`src/rtl/axis_rr_merge.sv`:
```
// ---------------------------------------------------------------------------
// axis_rr_merge
//   Round-robin merge of two AXI-Stream sources (A, B) into one output stream.
//   A grant lasts up to MAX_BURST beats. After that, the grant passes to the
//   other source if it is requesting. When both sources request from IDLE,
//   the source that was not served last wins. The output is a single
//   registered slot. Narrower source data is placed in the MSBs of the
//   output word, and the LSBs are zero-filled.
//
// Ports
//   a_clk, a_reset         : clock, synchronous active-high reset
//   enable                 : permits grants; low forces IDLE and drops tready
//   S_AXIS_A_* / S_AXIS_B_*: source streams (tdata, tvalid, tready)
//   M_AXIS_*               : merged stream (tdata, tvalid, tready)
//   M_AXIS_tuser           : source of current output beat (0 = A, 1 = B)
//   monitor                : {beats_b[15:0], beats_a[15:0]} transfer counters
//
// MAXIS_TDATA_WIDTH must be >= SAXIS_TDATA_WIDTH; MAX_BURST in 1..255.
// ---------------------------------------------------------------------------
module axis_rr_merge #(
    parameter int SAXIS_TDATA_WIDTH = 32,
    parameter int MAXIS_TDATA_WIDTH = 32,
    parameter int MAX_BURST         = 4
) (
    input  logic                         a_clk,
    input  logic                         a_reset,
    input  logic                         enable,
    input  logic [SAXIS_TDATA_WIDTH-1:0] S_AXIS_A_tdata,
    input  logic                         S_AXIS_A_tvalid,
    output logic                         S_AXIS_A_tready,
    input  logic [SAXIS_TDATA_WIDTH-1:0] S_AXIS_B_tdata,
    input  logic                         S_AXIS_B_tvalid,
    output logic                         S_AXIS_B_tready,
    output logic [MAXIS_TDATA_WIDTH-1:0] M_AXIS_tdata,
    output logic                         M_AXIS_tvalid,
    input  logic                         M_AXIS_tready,
    output logic                         M_AXIS_tuser,
    output logic [31:0]                  monitor
);

    localparam int PAD = MAXIS_TDATA_WIDTH - SAXIS_TDATA_WIDTH;

    typedef enum logic [1:0] {
        IDLE    = 2'd0,
        GRANT_A = 2'd1,
        GRANT_B = 2'd2
    } state_t;

    state_t                         r_state;
    logic                           r_last_b;      // last_served: 0 = A, 1 = B
    logic [7:0]                     r_burst_cnt;
    logic                           r_m_tvalid;
    logic                           r_m_tuser;
    logic [MAXIS_TDATA_WIDTH-1:0]   r_m_tdata;
    logic [15:0]                    r_beats_a;
    logic [15:0]                    r_beats_b;

    logic                           w_slot_free;
    logic                           w_a_ready;
    logic                           w_b_ready;
    logic                           w_a_xfer;
    logic                           w_b_xfer;
    logic [7:0]                     w_cnt_inc;
    logic                           w_burst_done;
    logic [MAXIS_TDATA_WIDTH-1:0]   w_a_ext;
    logic [MAXIS_TDATA_WIDTH-1:0]   w_b_ext;

    assign w_slot_free = !r_m_tvalid || M_AXIS_tready;

    // Reset is folded into tready so no source beat is accepted in the reset cycle.
    assign w_a_ready = (r_state == GRANT_A) && enable && w_slot_free && !a_reset;
    assign w_b_ready = (r_state == GRANT_B) && enable && w_slot_free && !a_reset;

    assign w_a_xfer = S_AXIS_A_tvalid && w_a_ready;
    assign w_b_xfer = S_AXIS_B_tvalid && w_b_ready;

    assign w_cnt_inc    = r_burst_cnt + 8'd1;
    assign w_burst_done = (w_cnt_inc == 8'(MAX_BURST));

    // Source data goes to the MSBs; the shift zero-fills the LSBs.
    assign w_a_ext = MAXIS_TDATA_WIDTH'(S_AXIS_A_tdata) << PAD;
    assign w_b_ext = MAXIS_TDATA_WIDTH'(S_AXIS_B_tdata) << PAD;

    always_ff @(posedge a_clk) begin
        if (a_reset) begin
            r_state     <= IDLE;
            r_last_b    <= 1'b1;
            r_burst_cnt <= '0;
            r_m_tvalid  <= 1'b0;
            r_m_tuser   <= 1'b0;
            r_m_tdata   <= '0;
            r_beats_a   <= '0;
            r_beats_b   <= '0;
        end else begin
            // Output slot: load on a transfer, otherwise drain when accepted.
            if (w_a_xfer) begin
                r_m_tdata  <= w_a_ext;
                r_m_tuser  <= 1'b0;
                r_m_tvalid <= 1'b1;
            end else if (w_b_xfer) begin
                r_m_tdata  <= w_b_ext;
                r_m_tuser  <= 1'b1;
                r_m_tvalid <= 1'b1;
            end else if (M_AXIS_tready) begin
                r_m_tvalid <= 1'b0;
            end

            if (w_a_xfer) r_beats_a <= r_beats_a + 16'd1;
            if (w_b_xfer) r_beats_b <= r_beats_b + 16'd1;

            if (!enable) begin
                r_state <= IDLE;
            end else begin
                case (r_state)
                    IDLE: begin
                        if (S_AXIS_A_tvalid && (!S_AXIS_B_tvalid || r_last_b)) begin
                            r_state     <= GRANT_A;
                            r_burst_cnt <= '0;
                        end else if (S_AXIS_B_tvalid) begin
                            r_state     <= GRANT_B;
                            r_burst_cnt <= '0;
                        end
                    end
                    GRANT_A: begin
                        if (w_a_xfer) begin
                            r_last_b <= 1'b0;
                            if (w_burst_done) begin
                                r_burst_cnt <= '0;
                                if (S_AXIS_B_tvalid) r_state <= GRANT_B;
                            end else begin
                                r_burst_cnt <= w_cnt_inc;
                            end
                        end else if (!S_AXIS_A_tvalid) begin
                            r_burst_cnt <= '0;
                            r_state     <= S_AXIS_B_tvalid ? GRANT_B : IDLE;
                        end
                        // tvalid high but slot busy: hold state and counter.
                    end
                    GRANT_B: begin
                        if (w_b_xfer) begin
                            r_last_b <= 1'b1;
                            if (w_burst_done) begin
                                r_burst_cnt <= '0;
                                if (S_AXIS_A_tvalid) r_state <= GRANT_A;
                            end else begin
                                r_burst_cnt <= w_cnt_inc;
                            end
                        end else if (!S_AXIS_B_tvalid) begin
                            r_burst_cnt <= '0;
                            r_state     <= S_AXIS_A_tvalid ? GRANT_A : IDLE;
                        end
                    end
                    default: r_state <= IDLE;
                endcase
            end
        end
    end

    assign S_AXIS_A_tready = w_a_ready;
    assign S_AXIS_B_tready = w_b_ready;
    assign M_AXIS_tdata    = r_m_tdata;
    assign M_AXIS_tvalid   = r_m_tvalid;
    assign M_AXIS_tuser    = r_m_tuser;
    assign monitor         = {r_beats_b, r_beats_a};

endmodule

```
`config.mk`:
```
export PLATFORM = asap7
export DESIGN_NAME = axis_rr_merge
export DESIGN_NICKNAME = d
export VERILOG_FILES = /design/src/rtl/axis_rr_merge.sv
export SDC_FILE = /design/constraint.sdc
export NUM_CORES = 1
export LEC_CHECK = 0
export ABC_AREA = 1
export BUFFER_PORTS_ARGS = -buffer_cell BUFx2_ASAP7_75t_R
export CAP_MARGIN = 20
export CORE_MARGIN = 0.5
export CORE_UTILIZATION = 54
export CORNER = BC
export CTS_CLUSTER_DIAMETER = 30
export DETAILED_ROUTE_END_ITERATION = 10
export GPL_TIMING_DRIVEN = 1
export PLACE_DENSITY = 0.82
export SYNTH_ARGS = -nofsm -noshare
export SYNTH_HDL_FRONTEND = slang
export SYNTH_SLANG_ARGS = --single-unit
```
`constraint.sdc`:
```
# times in ps, capacitances in fF
create_clock -name a_clk -period 225 [get_ports a_clk]
set_input_delay 22.5 -clock a_clk [delete_from_list [all_inputs] [get_ports a_clk]]
set_output_delay 22.5 -clock a_clk [all_outputs]
set_load 0.5 [all_outputs]
```
---- Yosys cells after proc, flatten, opt, wreduce, memory -nomap -nowiden ----
Index checks and enable logic that the tools add are counted.
storage, ports and cells
  bits in registers ....................... 77
  output and inout bits ................... 68
  latch bits .............................. 0
  input bits .............................. 70
  memory bits (writable) .................. 0
  memory bits (read-only) ................. 0
  memories kept ........................... 0
cells by class
  $lt $le $gt $ge ......................... 0
  $add $sub $neg .......................... 3
  shifts and indexed selects .............. 0
  reduce and logical (&&, ||, !) cells .... 24
  equal/unequal tests ..................... 11
  multiplexer cells ....................... 28
  div/mod/pow operators ................... 0
  bitwise logic cells ..................... 1
  $mul .................................... 0
operators by type and width
  operator                                        count
  2-to-1 mux 32 bit                               2
  2-to-1 mux 8 bit                                7
  adder 16 x 1 -> 16 bit (second input constant)  2
  one-hot mux 8 bit (3 select lines)              1
  2-to-1 mux 2 bit                                10
  != test 3 bit (second input constant)           6
  AND reduction 5 bit                             2
  logical AND 1 bit                               9
  adder 8 x 1 -> 8 bit (second input constant)    1
  == test 8 x 3 -> 1 bit (second input constant)  1
  2-to-1 mux 1 bit                                6
  one-hot mux 2 bit (3 select lines)              1
  nonzero test 3 bit                              2
  != test 2 bit (second input constant)           2
  AND reduction 4 bit                             1
  nonzero test 2 bit                              2
  OR reduction 2 bit                              2
  zero test 1 bit                                 3
  == test 2 x 1 -> 1 bit (second input constant)  1
  == test 2 bit (second input constant)           1
  zero test 2 bit                                 1
  logical OR 1 bit                                2
  one-hot mux 1 bit (2 select lines)              1
  inverter 1 bit                                  1

---- Longest topological paths before layout ----
  depth in word-level cells ............... 7
  mapped depth ............................ 10
  depth with buffers taken out ............ 9

---- Worst setup path after synthesis ----
Ideal clock, no wire load.
  kind .................................... reg2reg
  from .................................... reg r_state[0]
  to ...................................... reg r_m_tdata[23], in the netlist M_AXIS_tdata[23]
  library setup time ...................... 12.7 ps
  buffers on the path ..................... 2
  required time ........................... 212.3 ps
  clock period less this slack ............ 208.4 ps
  stages on the path, launching flop included .. 9
  slack ................................... 16.6 ps
  data arrival time ....................... 195.7 ps
  cells stage by stage .................... DFFHQNx1 -> INVx2 -> NAND2x1 -> NOR2x1 -> NAND2x2 -> BUFx3 -> BUFx2 -> OA211x2 -> AOI211x1
between the ends
  longest elaborated chain between the ends .. 6
  elaborated cells between the ends (all ways) .. 12
  classes of those cells .................. 2 x eq/ne; 1 x mux; 9 x reduce/logical
RTL lines
  item                                                            line    RTL
  start: declaration                                              49      state_t r_state;
  start signal: assignment                                        135     r_state <= S_AXIS_B_tvalid ? GRANT_B : IDLE;
  start signal: assignment                                        150     r_state <= S_AXIS_A_tvalid ? GRANT_A : IDLE;
  == test 2 x 1 -> 1 bit / == test 2 bit (equally long branches)  71, 72
  logical AND 1 bit, on equally long branches (3 in series)       71, 72
  logical AND 1 bit, on equally long branches                     74, 75
  2-to-1 mux 32 bit / nonzero test 2 bit (equally long branches)  --
  end signal: assignment                                          97      r_m_tdata <= w_a_ext;
  end signal: assignment                                          101     r_m_tdata <= w_b_ext;
  end: declaration                                                54      logic [MAXIS_TDATA_WIDTH-1:0] r_m_tdata;
Parallel ways exist; a longest one is shown, timed or not.
A chain may end at the register's enable or synchronous reset.

---- Worst setup path in the final report ----
  from .................................... reg r_state[0]
  to ...................................... reg r_m_tdata[6], in the netlist M_AXIS_tdata[6]
The elaborated chain is that of the path after synthesis.

==> flow_results.xml <==
<?xml version="1.0" encoding="UTF-8"?>
<metrics>
  <group name="sta">
    <metric name="finalCriticalPeriod" unit="ps">219.5</metric>
    <metric name="worst_pin_slew" unit="ps">105.9</metric>
    <metric name="layout_setup_ws" unit="ps">5.476</metric>
    <metric name="setup-violations-final" unit="">0</metric>
    <metric name="setup_total_negative_slack" unit="ps">0</metric>
    <metric name="timing_max_transition_violations_final" unit="">0</metric>
    <metric name="slew_limit_headroom" unit="%">66.92</metric>
    <metric name="grt_setup_unrepaired" unit="">no</metric>
    <metric name="final_worst_path_cycle_share" unit="%">97.57</metric>
    <metric name="finalHoldViolCount" unit="">0</metric>
    <metric name="achievable-frequency" unit="MHz">4555</metric>
    <metric name="fin_skew" unit="ps">2.890</metric>
  </group>
  <group name="min_path">
    <metric name="hp-start" unit="">S_AXIS_A_tdata[31]</metric>
    <metric name="hold_path.class" unit="">input pin to register</metric>
    <metric name="hold_path_end" unit="">M_AXIS_tdata[31]</metric>
    <metric name="min_path_cells" unit="">4</metric>
  </group>
  <group name="global_routing">
    <metric name="grt_util_all_layers" unit="%">10.69</metric>
    <metric name="grt_pass1_wl" unit="microns">2104</metric>
    <metric name="total_congestion_overflow_after_global_routing" unit="">0</metric>
    <metric name="first_global_vias" unit="">4889</metric>
    <metric name="grt_max_degree" unit="">39</metric>
  </group>
  <group name="critical_path">
    <metric name="endpoint_kind" unit="">register</metric>
    <metric name="regToRegStartpoint" unit="">r_state[0]</metric>
    <metric name="worst-endpoint-required" unit="ps">259</metric>
    <metric name="crit_arrival" unit="ps">253</metric>
    <metric name="setup.worst_path.start_class" unit="">register</metric>
    <metric name="critical_path.max_fanout" unit="">38</metric>
    <metric name="critical_path_class" unit="">register to register</metric>
    <metric name="reg2reg_slack" unit="ps">5</metric>
    <metric name="worst-r2r-cell-count" unit="">8</metric>
    <metric name="timing.rr.end" unit="">M_AXIS_tdata[6]</metric>
  </group>
  <group name="placed_design">
    <metric name="buffer_ports.inserted" unit="">137</metric>
    <metric name="preCtsSetupSlack" unit="ps">5.296</metric>
    <metric name="routabilityCongestion" unit="">0.5678</metric>
    <metric name="dp_hpwl" unit="microns">975.2</metric>
    <metric name="post_dp_cell_area" unit="sq um">78.40</metric>
  </group>
  <group name="route">
    <metric name="detailroute.via_count" unit="">4978</metric>
    <metric name="drt_pass1_iterations" unit="">2</metric>
    <metric name="wl_per_cell" unit="microns">1.597</metric>
    <metric name="ant_nets" unit="">0</metric>
    <metric name="finalWirelength" unit="microns">1257</metric>
    <metric name="dr.first_iter.drc_count" unit="">102</metric>
    <metric name="drc_violation_count_after_routing" unit="">0</metric>
    <metric name="routed_vias_inst" unit="">6.325</metric>
  </group>
  <group name="clock_network">
    <metric name="tritoncts" unit="">built</metric>
    <metric name="clock_path_buffers" unit="">2</metric>
    <metric name="htreeDepth" unit="">3</metric>
    <metric name="clock_sink_count" unit="">77</metric>
    <metric name="tritoncts.num_buffers" unit="">9</metric>
    <metric name="later_pin_clock_latency_in_the_skew_report" unit="ps">47</metric>
    <metric name="clkSlewWorstSetupHoldPaths" unit="ps">19</metric>
    <metric name="clock-root-buffer" unit="">BUFx4_ASAP7_75t_R</metric>
  </group>
  <group name="floorplan">
    <metric name="core_area" unit="sq um">119.0</metric>
    <metric name="floorplan.die_area" unit="sq um">145.8</metric>
    <metric name="io-pin-count" unit="">138</metric>
    <metric name="die_x" unit="microns">12.08</metric>
    <metric name="floorplan.initialDensity" unit="%">55.67</metric>
    <metric name="die_y" unit="microns">12.08</metric>
    <metric name="row_count" unit="">40</metric>
  </group>
  <group name="synth">
    <metric name="largest_family_of_logic_cells_by_synthesized_area" unit="">simple AND/OR/NAND/NOR gates</metric>
    <metric name="yosys_warnings" unit="">1</metric>
    <metric name="yosys_register_bits" unit="">77</metric>
    <metric name="synth.net_count" unit="">626</metric>
    <metric name="synth-compound-area-share" unit="%">26.57</metric>
    <metric name="post_synth_inst_count" unit="">556</metric>
    <metric name="synthDistinctLibCells" unit="">26</metric>
    <metric name="synthXorXnorAreaFrac" unit="%">0.7264</metric>
    <metric name="synth-seq-area-share" unit="%">33.90</metric>
    <metric name="post_synth_fa_ha_maj_area_fraction" unit="%">0</metric>
    <metric name="synth.avg_cell_area" unit="sq um">0.1191</metric>
    <metric name="post_synthesis_instance_area" unit="sq um">66.24</metric>
    <metric name="synth_simple_gate_area_share" unit="%">27.25</metric>
  </group>
  <group name="job">
    <metric name="maxCapViolations" unit="">0</metric>
  </group>
  <group name="layout">
    <metric name="fin_area" unit="sq um">81.17</metric>
    <metric name="proportion_of_layout_cells_with_a_drive_suffix_above_1" unit="%">33.80</metric>
    <metric name="syn2layout_area_growth" unit="%">22.54</metric>
    <metric name="design.final.nets" unit="">772</metric>
    <metric name="layout.cells.most_common_list" unit="">BUFx2_ASAP7_75t_R, INVx1_ASAP7_75t_R, NAND2x1_ASAP7_75t_R</metric>
    <metric name="layout_commonest_cell" unit="">BUFx2_ASAP7_75t_R</metric>
    <metric name="antenna-diode-count" unit="">0</metric>
  </group>
  <group name="power">
    <metric name="worst_ir_drop_vdd" unit="uV">8143</metric>
    <metric name="static_leakage" unit="nW">48.53</metric>
    <metric name="powerDensity" unit="mW/mm^2">13350</metric>
  </group>
  <group name="outcome">
    <metric name="run_status" unit="">complete, no violations</metric>
  </group>
</metrics>
## per-stage QoR
| step | total power [mW] | utilization, % | hold slack [ps] | cells |
|---|---|---|---|---|
| detailed placement | 0.6527 | 65.89 | 40.08 | 767 |
| floorplan | 0.6092 | - | 27.64 | 556 |
| global route | 1.108 | 68.22 | 1.188 | 787 |
| finish | 1.084 | 68.22 | 2.845 | 787 |
| CTS | 1.088 | 68.00 | 1.764 | 785 |
| global placement | 0.6517 | 65.89 | 39.46 | 767 |
## final cells by class
cell class | instances | area (sq um)
Multi-Input combinational cell | 325 | 36.13
Sequential cell | 77 | 22.45
Inverter | 131 | 5.832
Tap cell | 80 | 2.333
Clock inverter | 3 | 0.2187
Timing Repair Buffer | 158 | 12.06
Clock buffer | 13 | 2.143
Fill cell | 623 | 37.81
## state kept, by name (all words and copies together), names as in the netlist
| name | flops |
|---|---|
| M_AXIS_tuser | 1 |
| r_state | 2 |
| r_beats_a | 16 |
| r_burst_cnt | 8 |
| r_beats_b | 16 |
| r_last_b | 1 |
| M_AXIS_tdata | 32 |
| M_AXIS_tvalid | 1 |
## kinds of logic (layout without fill, tap and decap cells)
logic type,Yosys count,in the layout
compound gates,139,139
buf+inv,154,305
xor+xnor,3,3
flops,77,77
simple gates,183,183
## worst max-delay path by stage
stage,slack (ps),start,depth (start not counted),to
finish,5,r_state[0],8,M_AXIS_tdata[6]
global placement,11,r_state[0],8,M_AXIS_tdata[2]
CTS,8,r_state[0],8,M_AXIS_tdata[14]
detailed placement,5,r_state[0],8,M_AXIS_tdata[2]
global route,2,r_state[0],8,M_AXIS_tdata[28]
floorplan,17,r_state[0],8,M_AXIS_tdata[23]
## power breakdown
part | leakage (nW) | total, mW | internal, mW | switching [mW]
sequential | 12.7 | 0.527 | 0.523 | 0.00427
clock | 2.06 | 0.449 | 0.261 | 0.189
combinational | 33.8 | 0.107 | 0.0516 | 0.0559
total | 48.5 | 1.08 | 0.835 | 0.249
## synth_stat cells
cell / number / share of area, %
OAI21x1_ASAP7_75t_R: 19 / 3.3
INVx2_ASAP7_75t_R: 2 / 0.18
XOR2x2_ASAP7_75t_R: 3 / 0.73
NAND2x2_ASAP7_75t_R: 4 / 0.88
NOR2x2_ASAP7_75t_R: 2 / 0.44
OA21x2_ASAP7_75t_R: 13 / 2.0
NOR2x1_ASAP7_75t_R: 50 / 6.6
NOR3x1_ASAP7_75t_R: 11 / 2.7
AOI22x1_ASAP7_75t_R: 1 / 0.22
NAND2x1_ASAP7_75t_R: 80 / 11
OA211x2_ASAP7_75t_R: 36 / 6.3
NAND3x1_ASAP7_75t_R: 12 / 2.9
INVx3_ASAP7_75t_R: 1 / 0.11
INVx1_ASAP7_75t_R: 127 / 8.4
BUFx4f_ASAP7_75t_R: 1 / 0.18
AOI211x1_ASAP7_75t_R: 33 / 8.7
AND3x1_ASAP7_75t_R: 20 / 2.6
AO21x1_ASAP7_75t_R: 13 / 1.7
OR2x2_ASAP7_75t_R: 1 / 0.13
AND2x2_ASAP7_75t_R: 2 / 0.26
AND4x1_ASAP7_75t_R: 1 / 0.15
DFFHQNx1_ASAP7_75t_R: 77 / 34
BUFx2_ASAP7_75t_R: 15 / 1.7
INVx4_ASAP7_75t_R: 1 / 0.13
BUFx3_ASAP7_75t_R: 7 / 0.92
AOI21x1_ASAP7_75t_R: 24 / 4.2
## what timing repair did
action                                  4_1_cts  5_1_grt
setup buffers                                 0        2
resized for setup                             0        1
endpoints found under the setup margin        0       18
endpoints found under the hold margin         2        0
hold buffers                                  2        0
## critical path, stage by stage (launching register included)
cell and delay (ps):
DFFHQNx1_ASAP7_75t_R 43, INVx2_ASAP7_75t_R 14, NAND2x1_ASAP7_75t_R 18, NOR2x1_ASAP7_75t_R 19, NAND2x2_ASAP7_75t_R 21, BUFx6f_ASAP7_75t_R 25
NAND2x1_ASAP7_75t_R 10, OA211x2_ASAP7_75t_R 30, AOI211x1_ASAP7_75t_R 11
## routing by layer
metal | part of all wire [%] | track usage (%) | vias up | wire length, microns
M7 | 0 | 0 | - | 0
M6 | 0 | 0 | 0 | 0
M5 | 3.4 | 3.712 | 0 | 43
M4 | 10 | 3.002 | 69 | 127
M3 | 49 | 21.40 | 287 | 611
M2 | 38 | 24.22 | 2559 | 475
M1 | - | - | 2063 | -
Power figures use the tool's default switching activity.
